==> config.mk <==
export PLATFORM = ihp-sg13g2
export DESIGN_NAME = bcd_time_counter
export DESIGN_NICKNAME = d
export VERILOG_FILES = /design/src/rtl/pov_clock_pkg.sv /design/src/rtl/bcd_mod_counter.sv /design/src/rtl/bcd_time_counter.sv
export SDC_FILE = /design/constraint.sdc
export NUM_CORES = 1
export LEC_CHECK = 0
export BUFFER_PORTS_ARGS = -buffer_cell sg13g2_buf_2
export CAP_MARGIN = 0
export CORE_UTILIZATION = 55
export DETAILED_ROUTE_END_ITERATION = 8
export PLACE_DENSITY = 0.78
export SLEW_MARGIN = 20
export SYNTH_ARGS = -nofsm -noshare
export SYNTH_HDL_FRONTEND = slang
export SYNTH_SLANG_ARGS = --single-unit
==> constraint.sdc <==
create_clock -name sys_clk -period 4 [get_ports sys_clk]
set_input_delay 0 -clock sys_clk [delete_from_list [all_inputs] [get_ports sys_clk]]
set_output_delay 0 -clock sys_clk [all_outputs]
set_load 0.02 [all_outputs]
==> src/rtl/pov_clock_pkg.sv <==
// ---------------------------------------------------------------------------
// pov_clock_pkg
//   Shared definitions for the POV clock timekeeping and display stages.
//   - DIGIT_W      : width of every digit port handed to the display stage
//   - BCD_W        : width of a raw BCD digit
//   - SEC_MAX, MIN_MAX, HR_MAX : wrap limits of each two-digit field
//   - bcd_pair_t   : tens/ones pair of one two-digit BCD field
//   - bcd_pad()    : zero-extends a raw BCD digit to DIGIT_W
// ---------------------------------------------------------------------------
package pov_clock_pkg;

  localparam int DIGIT_W = 5;
  localparam int BCD_W   = 4;

  localparam int SEC_MAX = 59;
  localparam int MIN_MAX = 59;
  localparam int HR_MAX  = 23;

  typedef struct packed {
    logic [BCD_W-1:0] tens;
    logic [BCD_W-1:0] ones;
  } bcd_pair_t;

  function automatic logic [DIGIT_W-1:0] bcd_pad(input logic [BCD_W-1:0] digit);
    return {{(DIGIT_W - BCD_W){1'b0}}, digit};
  endfunction

endpackage

==> src/rtl/bcd_mod_counter.sv <==
// ---------------------------------------------------------------------------
// bcd_mod_counter
//   Two-digit BCD counter that wraps from MAX_VALUE back to 00. The ones digit
//   wraps at 9 everywhere except at the top value, where both digits wrap.
//   Ports:
//     sys_clk, rst_n : clock, asynchronous active-low reset
//     inc            : advance by one on this edge
//     clr            : force 00 on this edge (wins over inc)
//     carry          : combinational, high when inc is wrapping MAX_VALUE to 00
//     tens, ones     : registered BCD digits
// ---------------------------------------------------------------------------
module bcd_mod_counter
  import pov_clock_pkg::*;
#(
  parameter int MAX_VALUE = 59
) (
  input  logic             sys_clk,
  input  logic             rst_n,
  input  logic             inc,
  input  logic             clr,
  output logic             carry,
  output logic [BCD_W-1:0] tens,
  output logic [BCD_W-1:0] ones
);

  localparam logic [BCD_W-1:0] TENS_MAX = BCD_W'(MAX_VALUE / 10);
  localparam logic [BCD_W-1:0] ONES_MAX = BCD_W'(MAX_VALUE % 10);

  bcd_pair_t r_q;
  logic      w_at_max;

  assign w_at_max = (r_q.tens == TENS_MAX) && (r_q.ones == ONES_MAX);
  // clr wins, so a cleared field never reports a wrap upstream.
  assign carry    = inc && !clr && w_at_max;

  // NOTE: state registers use non-blocking assignments so every flop samples
  // the pre-edge values, independent of statement or block order.
  always_ff @(posedge sys_clk or negedge rst_n) begin
    if (!rst_n) begin
      r_q <= '0;
    end else if (clr) begin
      r_q <= '0;
    end else if (inc) begin
      if (w_at_max) begin
        r_q <= '0;
      end else if (r_q.ones == BCD_W'(9)) begin
        r_q.ones <= '0;
        r_q.tens <= r_q.tens + BCD_W'(1);
      end else begin
        r_q.ones <= r_q.ones + BCD_W'(1);
      end
    end
  end

  assign tens = r_q.tens;
  assign ones = r_q.ones;

endmodule

==> src/rtl/bcd_time_counter.sv <==
// ---------------------------------------------------------------------------
// bcd_time_counter
//   Divides sys_clk into a one-second tick and keeps 24-hour HH:MM:SS time as
//   six BCD digits. Manual pulses advance hours/minutes and zero the seconds.
//   Ports:
//     sys_clk, rst_n          : clock, asynchronous active-low reset
//     run_en                  : high lets time advance, low freezes prescaler
//     inc_hours, inc_minutes  : one increment per cycle sampled high
//     zero_seconds            : clears seconds and the prescaler
//     hours_/minutes_/seconds_ tens/ones : registered BCD digits, 5 bits each
//     sec_tick                : registered one-cycle pulse per prescaler wrap
// ---------------------------------------------------------------------------
module bcd_time_counter
  import pov_clock_pkg::*;
#(
  parameter int CLOCKS_PER_SEC = 50_000_000,
  parameter int PRESCALE_W     = $clog2(CLOCKS_PER_SEC)
) (
  input  logic               sys_clk,
  input  logic               rst_n,
  input  logic               run_en,
  input  logic               inc_hours,
  input  logic               inc_minutes,
  input  logic               zero_seconds,
  output logic [DIGIT_W-1:0] hours_tens,
  output logic [DIGIT_W-1:0] hours_ones,
  output logic [DIGIT_W-1:0] minutes_tens,
  output logic [DIGIT_W-1:0] minutes_ones,
  output logic [DIGIT_W-1:0] seconds_tens,
  output logic [DIGIT_W-1:0] seconds_ones,
  output logic               sec_tick
);

  localparam logic [PRESCALE_W-1:0] PRESCALE_LAST = PRESCALE_W'(CLOCKS_PER_SEC - 1);

  logic [PRESCALE_W-1:0] r_prescale;
  logic                  r_sec_tick;

  logic      w_wrap;
  logic      w_tick;
  logic      w_sec_carry;
  logic      w_min_inc;
  logic      w_min_carry_raw;
  logic      w_min_carry;
  logic      w_hr_inc;
  logic      w_unused_day_carry;
  bcd_pair_t w_sec;
  bcd_pair_t w_min;
  bcd_pair_t w_hr;

  assign w_wrap = run_en && (r_prescale == PRESCALE_LAST);
  // zero_seconds discards a coinciding tick together with its carry.
  assign w_tick = w_wrap && !zero_seconds;

  always_ff @(posedge sys_clk or negedge rst_n) begin
    if (!rst_n) begin
      r_prescale <= '0;
      r_sec_tick <= 1'b0;
    end else begin
      r_sec_tick <= w_tick;
      if (zero_seconds) begin
        r_prescale <= '0;
      end else if (run_en) begin
        r_prescale <= w_wrap ? '0 : r_prescale + PRESCALE_W'(1);
      end
    end
  end

  // Carries settle combinationally within one edge, so 23:59:59 -> 00:00:00
  // lands on the same edge as sec_tick. ORing a carry with a manual pulse
  // gives a single increment when both arrive together.
  assign w_min_inc   = w_sec_carry | inc_minutes;
  // A manual minute step never reaches hours, even if it coincides with a
  // seconds carry that wraps 59 -> 00.
  assign w_min_carry = w_min_carry_raw & ~inc_minutes;
  assign w_hr_inc    = w_min_carry | inc_hours;

  bcd_mod_counter #(.MAX_VALUE(SEC_MAX)) u_seconds (
    .sys_clk (sys_clk),
    .rst_n   (rst_n),
    .inc     (w_tick),
    .clr     (zero_seconds),
    .carry   (w_sec_carry),
    .tens    (w_sec.tens),
    .ones    (w_sec.ones)
  );

  bcd_mod_counter #(.MAX_VALUE(MIN_MAX)) u_minutes (
    .sys_clk (sys_clk),
    .rst_n   (rst_n),
    .inc     (w_min_inc),
    .clr     (1'b0),
    .carry   (w_min_carry_raw),
    .tens    (w_min.tens),
    .ones    (w_min.ones)
  );

  // Midnight wrap produces no further carry; the hours carry is not consumed.
  bcd_mod_counter #(.MAX_VALUE(HR_MAX)) u_hours (
    .sys_clk (sys_clk),
    .rst_n   (rst_n),
    .inc     (w_hr_inc),
    .clr     (1'b0),
    .carry   (w_unused_day_carry),
    .tens    (w_hr.tens),
    .ones    (w_hr.ones)
  );

  // Digits come straight from counter flops; padding adds no logic.
  assign hours_tens   = bcd_pad(w_hr.tens);
  assign hours_ones   = bcd_pad(w_hr.ones);
  assign minutes_tens = bcd_pad(w_min.tens);
  assign minutes_ones = bcd_pad(w_min.ones);
  assign seconds_tens = bcd_pad(w_sec.tens);
  assign seconds_ones = bcd_pad(w_sec.ones);
  assign sec_tick     = r_sec_tick;

endmodule

==> Word level (Yosys, flattened, before mapping) <==
Index checks and enable logic that the tools add are counted.
Widths: inputs -> output; s select.
{ "word_totals": {"regBits": 51, "latch_bits": 0, "ramBits": 0, "romBits": 0, "out_inout_bits": 31, "wordCells": 58, "memories": 0} }
{ "op_classes": {"addsub": 7, "mul": 0, "div_mod_pow": 0, "magnitude_cmp": 0, "eq_ne": 8, "shift": 0, "n_mux": 14, "bitwise": 4, "reduce_logical": 17} }
{ "ops": {"columns": ["op", "n"], "rows": [
  ["$mux 26", 3],
  ["$mux 8", 5],
  ["$add 26x1->26 const B", 1],
  ["$eq 26x26->1 const B", 1],
  ["$add 4x1->4 const B", 6],
  ["$mux 4", 6],
  ["$eq 4x4->1 const B", 3],
  ["$eq 4x2->1 const B", 2],
  ["$eq 4x3->1 const B", 2],
  ["$logic_and 1x1->1", 8],
  ["$reduce_bool 2->1", 4],
  ["$reduce_and 2->1", 3],
  ["$reduce_bool 3->1", 1],
  ["$or 1x1->1", 2],
  ["$and 1x1->1", 1],
  ["$logic_not 1->1", 1],
  ["$not 1->1", 1]
]} }

==> Logic depth before layout (Yosys ltp) <==
Gate-level depths: netlist of run 1.
{ "depth": {"ltp_word": 10, "ltp_mapped": 8} }

==> Hierarchy <==
A second synthesis of run 1 with hierarchy kept.
{ "hier_totals": {"cells_unflattened": 300, "area_unflattened_um2": 4951.5} }
{ "modules_own_cells": {"columns": ["mod", "instances", "cells_each", "area_per_inst_um2", "seq_area_each_um2"], "rows": [
  ["bcd_time_counter", 1, 159, 2601.8, 1322.7],
  ["bcd_mod_counter at u_hours", 1, 49, 798.3, 391.9],
  ["bcd_mod_counter at u_seconds", 1, 46, 778.4, 391.9],
  ["bcd_mod_counter at u_minutes", 1, 46, 772.9, 391.9]
]} }

==> Worst setup path after synthesis of run 1 <==
OpenSTA, ideal clock, no wires.
{ "synth_timing": {"kind": "reg2reg", "start": "reg r_prescale[13]", "end": "reg u_minutes.tens[1] (netlist name)", "setup_time_ps": 122, "t_arrival_ps": 1360, "setup_slack_ps": 2518, "path_stages_with_launch": 8, "path_buffers": 1, "synth_period_minus_slack_ps": 1482, "cell_sequence": "dfrbpq_1 and4_2 nand4_1 nor4_2 a21o_1 buf_8 and2_1 mux2_1"} }
{ "synth_via": {"elab_chain_len": 7} }
{ "synth_rtl": {"columns": ["item", "line", "text"], "rows": [
  ["start: declaration", "bcd_time_counter.sv:36", "logic [PRESCALE_W-1:0] r_prescale;"],
  ["start signal: assignment", "bcd_time_counter.sv:64", "r_prescale <= w_wrap ? '0 : r_prescale + PRESCALE_W'(1);"],
  ["$eq 26x26->1", "bcd_time_counter.sv:51", "assign w_wrap = run_en && (r_prescale == PRESCALE_LAST);"],
  ["$logic_and 1x1->1", "bcd_time_counter.sv:51", null],
  ["$logic_and 1x1->1", "bcd_time_counter.sv:53", "assign w_tick = w_wrap && !zero_seconds;"],
  ["named net u_seconds.inc", "bcd_mod_counter.sv:19", "input logic inc,"],
  ["$logic_and 1x1->1 (2 in series)", "bcd_mod_counter.sv:34", "assign carry = inc && !clr && w_at_max;"],
  ["$or 1x1->1", "bcd_time_counter.sv:72", "assign w_min_inc = w_sec_carry | inc_minutes;"],
  ["$reduce_and 2->1 (no line)", null, null]
]} }
The timed path passes the listed nets, and every way through them passes these cells.
A chain may end at the register's enable or synchronous reset.

==> Final worst setup path of run 1 <==
{ "layout_timing": {"start": "reg r_prescale[13]", "end": "reg u_hours.tens[3] (netlist name)"} }
{ "layout_via": {"elab_chain_len": 10} }
{ "layout_rtl": {"columns": ["item", "line", "text"], "rows": [
  ["$eq 26x26->1", "bcd_time_counter.sv:51", null],
  ["$logic_and 1x1->1", "bcd_time_counter.sv:51", null],
  ["$logic_and 1x1->1", "bcd_time_counter.sv:53", null],
  ["named net u_seconds.inc", "bcd_mod_counter.sv:19", null],
  ["$logic_and 1x1->1 (2 in series)", "bcd_mod_counter.sv:34", null],
  ["$or 1x1->1", "bcd_time_counter.sv:72", null],
  ["$logic_and 1x1->1", "bcd_mod_counter.sv:34", null],
  ["$and 1x1->1", "bcd_time_counter.sv:75", "assign w_min_carry = w_min_carry_raw & ~inc_minutes;"],
  ["$or 1x1->1", "bcd_time_counter.sv:76", "assign w_hr_inc = w_min_carry | inc_hours;"],
  ["$reduce_and 2->1 (no line)", null, null]
]} }
The timed path passes the listed nets, and every way through them passes these cells.

==> results of run 1 <==
layout by cell type (no fill, tap or decap), types with 3 or more instances in the layout:
| cell | instances |
|---|---|
| nand2_1 | 19 |
| mux2_1 | 3 |
| o21ai_1 | 8 |
| tielo | 6 |
| nor2_1 | 41 |
| a21oi_1 | 13 |
| a21o_1 | 3 |
| buf_1 | 14 |
| nand2b_1 | 9 |
| nand3_1 | 11 |
| nand3b_1 | 5 |
| nor4_1 | 4 |
| xor2_1 | 16 |
| xnor2_1 | 18 |
| buf_4 | 9 |
| or2_1 | 3 |
| buf_2 | 30 |
| nor3_1 | 7 |
| inv_1 | 20 |
| and4_1 | 3 |
| nand4_1 | 16 |
| dfrbpq_1 | 51 |
| and2_1 | 9 |
routing by layer:
layer | up-vias | global-route usage, % | share of wire [%]
Metal5 | - | 0 | 0
Metal4 | 0 | 0.0876 | 1.9
Metal3 | 29 | 10.1 | 43
Metal2 | 886 | 17.0 | 55
Metal1 | 1071 | - | -
area by class of cell:
type | instances | share of cell area [%]
multi-input combinational | 199 | 39.3
tie | 6 | 0.834
clock inverter | 5 | 0.521
sequential | 51 | 47.8
clock buffer | 9 | 2.50
timing repair buffer | 45 | 7.47
inverter | 15 | 1.56
metrics by stage:
stage               utilization (%)  total power [W]  setup WS, ns  cell area, um2  hold slack [ns]
floorplan                         -          0.00101          2.52            4800           0.0970
global placement               60.1          0.00109          2.29            5050            0.215
detailed placement             60.1          0.00110          2.24            5050            0.219
CTS                            62.1          0.00130          2.23            5220          0.00868
global route                   62.1          0.00135          2.04            5220           0.0179
finish                         62.1          0.00129          2.24            5220           0.0138
cell families after synthesis:
logic type      Yosys count  synth area share [%]
compound gates           26                  5.33
xor+xnor                 34                  10.4
buf+inv                  28                  4.42
flops                    51                  52.4
mux                       4                  1.56
other cells               1                 0.152
simple gates            135                  25.8
state kept, by name (all words and copies together) (netlist names):
| name | cells |
|---|---|
| r_prescale | 26 |
| u_hours.ones | 4 |
| u_hours.tens | 4 |
| u_minutes.ones | 4 |
| u_minutes.tens | 4 |
| u_seconds.ones | 4 |
| u_seconds.tens | 4 |
| sec_tick | 1 |
worst register-to-register path, delay by kind of cell (launching register included):
kind	cells	stage delay (ns)
simple gates	4	0.94
buf+inv	1	0.17
xor+xnor	1	0.11
flops	1	0.22
compound gates	1	0.21
report_power, final:
part | internal [W] | switching, W
Clock | 0.0000867 | 0.000109
Sequential | 0.000789 | 0.0000554
Combinational | 0.000111 | 0.000135
Total | 0.000987 | 0.000299
worst max path at each step:
stage	from	end	cells past startpoint
floorplan	r_prescale[13]$_DFFE_PN0P_	u_minutes.tens[1]$_DFFE_PN0P_	7
global placement	r_prescale[13]$_DFFE_PN0P_	u_hours.tens[3]$_DFFE_PN0P_	7
detailed placement	r_prescale[13]$_DFFE_PN0P_	u_hours.tens[3]$_DFFE_PN0P_	7
CTS	r_prescale[13]$_DFFE_PN0P_	u_hours.tens[3]$_DFFE_PN0P_	7
global route	r_prescale[7]$_DFFE_PN0P_	u_hours.tens[3]$_DFFE_PN0P_	7
finish	r_prescale[13]$_DFFE_PN0P_	u_hours.tens[3]$_DFFE_PN0P_	7
==> summary.txt, run 1 <==
crit end category: flip-flop
Synth top cells by count: 51 x dfrbpq_1, 41 x nor2_1, 19 x nand2_1, 18 x xnor2_1
setup TNS: 0 ns
fill count: 432
Bufs and invs on worst path: 1
count leader, synth: dfrbpq_1
CTS Sinks: 51
first-pass GRT wire length: 12,200 um
multi-input gate area in the final layout: 2050 um2
placed insts: 315
RR Startpoint: r_prescale[13]$_DFFE_PN0P_
YS warnings: 1
Post-CTS Setup Inserts: 0
DR WL Metal4: 142 um
DP Wirelength: 5600 um
Residual DRC: 0
Synth top area share: 52.4%
worst rel slew slack: 82.8%
worst skew pair latency: 0.23 ns
maxcap violations: 0
P_leak: 221 nW
Metal3 wire len: 3140 um
Tap Cells: 0
library cells used by synthesis: 31
Hold Buf Count CTS: 1
Total GRT Usage: 6.58%
maximum vdd drop: 0.00357 V
CTS Buffer Depth: 2
Seq/Total Area, Yosys: 52.4%
arrival time at the worst endpoint: 1.88 ns
Crit path required time: 4.12 ns
critical path peak fanout: 8
Hold Crit Class: primary input to flip-flop
Yosys reg bits: 51
RR Endpoint: u_hours.tens[3]$_DFFE_PN0P_
Metal2 WL: 4040 um
IO Pins: 37
RePlAce Congestion: 0.486
via/cell ratio: 6.02
max-fanout violation count: 0
DRT antenna net count: 0
Hold Crit Endpoint: r_prescale[0]$_DFFE_PN0P_
achievable frequency: 568 MHz
die height: 128 um
synthesized cell area: 4770 um2
cell count after synthesis: 279
Post-layout nets: 333
synthesis-to-finish area growth: 9.55%
Fin Clk Skew: 0.00606 ns
Buffers on Ports: 30
Max Slew Vio Count: 0
hold depth: 3
RSZ-0062 raised after global routing: false
CTS root buf: buf_4
Main synth FF type: dfrbpq_1
Hold Violations, Final: 0
share of layout cells above drive strength 1: 13.3%
CP max stage delay: 0.36 ns
largest cells by area after synthesis: dfrbpq_1 52%, nor2_1 6.2%, xnor2_1 5.5%
area leader, netlist: dfrbpq_1
pin count of the biggest net entering global routing: 9
# diodes: 0
CP most frequent cell: nand4_1
pwr dens: 246 nW/um2
grt ovf: 0
CTS tree: done
Worst Tran Pin Value: 0.431 ns
Crit path max-delay family: simple AND/OR/NAND/NOR gates
post-layout min period: 1.76 ns
CP Class: flip-flop to flip-flop
CP Cell Sequence: and4_2, nand4_1, nor4_2, a21o_1, buf_1, nand4_1, xnor2_1
Post-Route WL: 7320 um
outcome: finished, final reports clean
Final period util: 44.0%
Core Region: 8400 um2
Register-to-Register Path Depth: 7
num rows: 24
TritonCTS Buffers: 9
flop2flop setup slack: 2.24 ns
CTS H-tree depth: 3
die area: 16,400 um2
hold_sp: run_en
antenna violations before repair: 0
CP max-delay cell: nor4_2
routed vias: 1,986
first-pass iteration count of the detailed router: 4
average size of a mapped cell: 17.1 um2
clk slew on worst S/H paths: 0.05 ns
Die X: 128 um
Reg area: 2500 um2
Resized Gates After CTS: 0
vias in the first global route: 2,083
fin cells: 330
final setup vio count: 0
routed len/inst: 22.2 um
Initial Utilization: 56.7%
nature of the critical path startpoint: flip-flop
initial DRC count: 97
No activity file was read; power rests on OpenSTA's default activity.
==> run 2, diff against run 1 <==
--- a/config.mk
+++ b/config.mk
@@ -7,7 +7,7 @@
 export LEC_CHECK = 0
 export BUFFER_PORTS_ARGS = -buffer_cell sg13g2_buf_2
 export CAP_MARGIN = 0
-export CORE_UTILIZATION = 55
+export CORE_UTILIZATION = 52
 export DETAILED_ROUTE_END_ITERATION = 8
 export PLACE_DENSITY = 0.78
 export SLEW_MARGIN = 20
==> constraint.sdc (replaced) <==
create_clock -name sys_clk -period 1.6 [get_ports sys_clk]
set_input_delay 0 -clock sys_clk [delete_from_list [all_inputs] [get_ports sys_clk]]
set_output_delay 0 -clock sys_clk [all_outputs]
set_load 0.02 [all_outputs]
==> run 2 against run 1 <==
Clock skew shrank 0.00098 ns. Clock-buffer cell count unchanged. Flip-flop and latch count did not move. Final area grew 3.1%. Critical path type unchanged. Die area rose by 4.2%. Wire length increased by 2.5%. Power grew to 2.5 times the previous value. Non-clock buffer count up 17. Clock power grew 150%. Largest power group unchanged. Register-to-register slack worse by 2.1 ns. Sequential power grew 150%. Critical path depth down 1.
==> summary.txt, run 2 (same netlist as run 1, synthesis figures left out) <==
outcome: finished, final reports clean
commonest non-fill, non-tap cell in the layout: dfrbpq_1
Register-to-Register Path Depth: 6
crit end category: flip-flop
grt ovf: 0
Metal3 wire len: 3270 um
max layer used: Metal4
die height: 131 um
DRT antenna net count: 0
largest register by flop count: r_prescale
worst skew pair latency: 0.23 ns
Residual DRC: 0
arrival time at the worst endpoint: 1.58 ns
CTS root buf: buf_4
Total GRT Usage: 6.31%
maxcap violations: 0
max-fanout violation count: 0
pin count of the biggest net entering global routing: 9
Worst setup startpoint: r_prescale[12]$_DFFE_PN0P_
Initial Utilization: 55.3%
Hold Crit Class: primary input to flip-flop
fill count: 467
Metal2 WL: 4060 um
CTS Buffer Depth: 2
CP max stage delay: 0.23 ns
first-pass iteration count of the detailed router: 4
share of layout cells above drive strength 1: 13.8%
synthesis-to-finish area growth: 12.9%
RePlAce Congestion: 0.499
post-layout min period: 1.46 ns
first-pass GRT wire length: 12,500 um
TritonCTS Buffers: 9
CP max-delay cell: nor4_2
RSZ-0062 raised after global routing: false
critical path endpoint: u_minutes.tens[1]$_DFFE_PN0P_
RR Startpoint: r_prescale[12]$_DFFE_PN0P_
achievable frequency: 684 MHz
CTS H-tree depth: 3
CP Cell Sequence: and4_2, nand4_1, nor4_2, a21o_2, and2_1, mux2_1
P_leak: 222 nW
routed vias: 2,050
CTS tree: done
via/cell ratio: 5.91
Fin Clk Skew: 0.00508 ns
final setup vio count: 0
clk slew on worst S/H paths: 0.05 ns
Buffers on Ports: 30
Worst Tran Pin Value: 0.243 ns
CP Class: flip-flop to flip-flop
RR Endpoint: u_minutes.tens[1]$_DFFE_PN0P_
multi-input gate area in the final layout: 2060 um2
# diodes: 0
Tap Cells: 0
routed len/inst: 21.6 um
nature of the critical path startpoint: flip-flop
Final period util: 91.4%
DR WL Metal4: 164 um
critical path peak fanout: 7
initial DRC count: 140
Core Region: 8620 um2
vias in the first global route: 2,116
setup TNS: 0 ns
die area: 17,100 um2
num rows: 24
hold_sp: inc_minutes
Crit path required time: 1.72 ns
Final Cell Area: 5380 um2
CTS Sinks: 51
most frequent cells in the layout: 51 x dfrbpq_1, 41 x nor2_1, 31 x buf_2
Placed Area: 5140 um2
Largest register FFs: 26
IO Pins: 37
Reg area: 2500 um2
flop2flop setup slack: 0.14 ns
Bufs and invs on worst path: 0
Crit path max-delay family: simple AND/OR/NAND/NOR gates
Levels on crit path: 6
pwr dens: 599 nW/um2
Max Slew Vio Count: 0
Die X: 131 um
worst rel slew slack: 90.3%
maximum vdd drop: 0.00611 V
Post-Route WL: 7500 um
antenna violations before repair: 0
Post-layout nets: 350
DP Wirelength: 5780 um
Hold Violations, Final: 0
-- run 2: layer usage --
layer   track usage, %  vias up
Metal2            16.7      910
Metal1               -     1107
Metal4               0        0
Metal3            9.42       33
Metal5               0        -
-- run 2: worst register-to-register path, stage by stage, from the launching register on --
cell	delay, ns
dfrbpq_1	0.21
and4_2	0.21
nand4_1	0.19
nor4_2	0.23
a21o_2	0.23
and2_1	0.12
mux2_1	0.16
-- run 2: worst min path at each step --
stage | endpoint | slack [ns] | depth (start not counted)
2_1_floorplan | r_prescale[0]$_DFFE_PN0P_ | 0.1 | 0
3_3_place_gp | r_prescale[0]$_DFFE_PN0P_ | 0.17 | 2
3_5_place_dp | r_prescale[0]$_DFFE_PN0P_ | 0.18 | 2
4_1_cts | r_prescale[16]$_DFFE_PN0P_ | 0.05 | 4
5_1_grt | u_minutes.ones[0]$_DFFE_PN0P_ | 0.05 | 3
6_report | u_minutes.ones[0]$_DFFE_PN0P_ | 0.04 | 3
-- run 2: per-stage QoR --
stage                     setup slack, ns  instances  power (W)  utilization (%)  hold WS [ns]
final                               0.138        347    0.00322             62.4        0.0440
after floorplan                     0.118        284    0.00252                -        0.0970
after CTS                          0.0471        345    0.00325             62.2        0.0530
after global routing               0.0143        347    0.00337             62.4        0.0482
after detailed placement           0.0523        327    0.00276             59.6         0.177
after global placement              0.104        327    0.00274             59.6         0.171
-- run 2: timing repair --
item / in CTS / in global routing
setup buffers: 0 / 2
setup endpoints to repair: 0 / 17
hold buffers: 4 / 0
hold endpoints to repair: 7 / 0
resized for setup: 0 / 3
-- run 2: area by class of cell --
cell class                      count  area share, %
Clock buffer                        9           2.43
Clock inverter                      5          0.506
Inverter                           15           1.52
Multi-Input combinational cell    199           38.3
Sequential cell                    51           46.4
Tie cell                            6          0.809
Timing Repair Buffer               62           10.1
-- run 2: where the power goes --
part	total (W)	internal [W]	switching [W]
Sequential	0.00211	0.00197	0.000135
Combinational	0.000626	0.000284	0.000342
Clock	0.000489	0.000217	0.000272
Total	0.00322	0.00247	0.000748
==> run 3, diff against run 2 <==
--- a/config.mk
+++ b/config.mk
@@ -7,8 +7,10 @@
 export LEC_CHECK = 0
 export BUFFER_PORTS_ARGS = -buffer_cell sg13g2_buf_2
 export CAP_MARGIN = 0
+export CORE_ASPECT_RATIO = 1.2
 export CORE_UTILIZATION = 52
 export DETAILED_ROUTE_END_ITERATION = 8
+export GPL_TIMING_DRIVEN = 1
 export PLACE_DENSITY = 0.78
 export SLEW_MARGIN = 20
 export SYNTH_ARGS = -nofsm -noshare
==> run 3 against run 2 <==
Clock power down 1%. Final cell count up 0.58%. Fmax down 0.15%. Sequential share of layout area down 0.26 points. Core utilization down 1.4 points. Power about the same. Flip-flop and latch count unchanged. Combinational power about the same. Clock skew up 0.00064 ns.
==> summary.txt, run 3 (same netlist as run 1, synthesis figures left out) <==
outcome: finished, final reports clean
Fin Clk Skew: 0.00572 ns
crit end category: flip-flop
Crit path required time: 1.71 ns
worst skew pair latency: 0.23 ns
routed len/inst: 21.2 um
share of layout cells above drive strength 1: 14.6%
max-fanout violation count: 0
first-pass GRT wire length: 12,700 um
CTS tree: done
grt ovf: 0
CP Class: flip-flop to flip-flop
achievable frequency: 683 MHz
most frequent cells in the layout: 51 x dfrbpq_1, 41 x nor2_1, 33 x buf_2
arrival time at the worst endpoint: 1.57 ns
Residual DRC: 0
first-pass iteration count of the detailed router: 4
CP max-delay cell: and4_2
pin count of the biggest net entering global routing: 9
Post-layout nets: 352
WHS: 0.0641 ns
P_leak: 236 nW
CTS Sinks: 51
routed vias: 2,033
fill count: 476
final worst setup slack: 0.136 ns
Power, Total: 0.00322 W
Final Util: 61.1%
CTS Buffer Depth: 2
Initial Utilization: 53.8%
worst rel slew slack: 89.5%
Largest register FFs: 26
CTS H-tree depth: 3
Final period util: 91.5%
Total GRT Usage: 6.45%
clk slew on worst S/H paths: 0.05 ns
num rows: 27
via/cell ratio: 5.83
CTS root buf: buf_4
DRT antenna net count: 0
Core Region: 8870 um2
synthesis-to-finish area growth: 13.6%
antenna violations before repair: 0
Die X: 122 um
pre-CTS WS: 0.0303 ns
commonest non-fill, non-tap cell in the layout: dfrbpq_1
vias in the first global route: 2,093
Tap Cells: 0
Bufs and invs on worst path: 2
DP Wirelength: 5720 um
critical path peak fanout: 8
die area: 17,100 um2
maxcap violations: 0
Crit path max-delay family: simple AND/OR/NAND/NOR gates
Max Slew Vio Count: 0
Post-Route WL: 7400 um
CP max stage delay: 0.21 ns
IO Pins: 37
# diodes: 0
maximum vdd drop: 0.00629 V
Reg area: 2500 um2
Hold Violations, Final: 0
initial DRC count: 87
largest register by flop count: r_prescale
final setup vio count: 0
setup TNS: 0 ns
TritonCTS Buffers: 9
die height: 140 um
nature of the critical path startpoint: flip-flop
multi-input gate area in the final layout: 2070 um2
RePlAce Congestion: 0.527
Hold Crit Class: primary input to flip-flop
Buffers on Ports: 30
post-layout min period: 1.46 ns
pwr dens: 595 nW/um2
Worst Tran Pin Value: 0.264 ns
CP Cell Sequence: and4_2, nand4_1, nor4_2, buf_2, a21o_1, buf_4, nand3b_1, xnor2_1
==> run 3: cell types whose count changed in the layout (fill, tap and decap cells not counted) <==
| cell | before | now |
|---|---|---|
| buf_2 | 31 | 33 |
| nor4_1 | 4 | 2 |
| nor4_2 | 2 | 4 |
| a21o_1 | 1 | 2 |
| a21o_2 | 2 | 1 |
| buf_4 | 9 | 10 |
| dlygate4sd3_1 | 4 | 3 |
| nand2b_1 | 8 | 9 |
| nand2b_2 | 1 | 0 |
==> run 3: per-stage QoR <==
stage / area (um2) / std cells
final: 5410 / 349
after global routing: 5410 / 349
after CTS: 5360 / 346
after detailed placement: 5170 / 330
after global placement: 5170 / 330
after floorplan: 4800 / 284
==> run 3: timing repair <==
item / 4_1_cts / 5_1_grt
gates resized for setup: 0 / 3
setup endpoints to repair: 0 / 19
hold buffers: 2 / 1
setup buffers: 0 / 2
hold endpoints to repair: 4 / 1
==> run 3: routing by layer <==
metal	vias to the layer above	wire length (um)	share of wire, %	global-route usage, %
Metal1	1111	-	-	-
Metal3	32	3010	41	8.88
Metal4	2	200	2.7	0
Metal5	-	11	0.15	0
Metal2	888	4170	56	18.3
==> run 3: final timing paths <==
kind,startpoint,end,depth (start not counted),slack [ns]
max,r_prescale[12]$_DFFE_PN0P_,u_hours.tens[0]$_DFFE_PN0P_,8,0.14
min,inc_minutes,u_minutes.ones[0]$_DFFE_PN0P_,3,0.06
max reg2reg,r_prescale[12]$_DFFE_PN0P_,u_hours.tens[0]$_DFFE_PN0P_,8,0.14
min reg2reg,u_minutes.tens[0]$_DFFE_PN0P_,u_minutes.tens[0]$_DFFE_PN0P_,1,0.29
max in group asynchronous,rst_n,u_minutes.tens[0]$_DFFE_PN0P_,4,0.73
min in group asynchronous,rst_n,u_hours.ones[0]$_DFFE_PN0P_,2,0.35
==> run 3: worst min-delay path, stage by stage <==
cell and delay, ns:
buf_2 0.07, a21o_2 0.12, xor2_1 0.07
==> run 3: cell type report <==
class / instances / share of cell area, %
clock buffer: 9 / 2.41
clock inverter: 5 / 0.503
inverter: 15 / 1.51
multi-input combinational: 199 / 38.3
sequential: 51 / 46.1
tie: 6 / 0.804
timing repair buffer: 64 / 10.3
==> run 3: power by group <==
| part | internal [W] | switching [W] | total (W) |
|---|---|---|---|
| logic | 0.000285 | 0.000339 | 0.000624 |
| clock network | 0.000217 | 0.000265 | 0.000482 |
| registers | 0.00197 | 0.000144 | 0.00212 |
| total | 0.00248 | 0.000748 | 0.00322 |
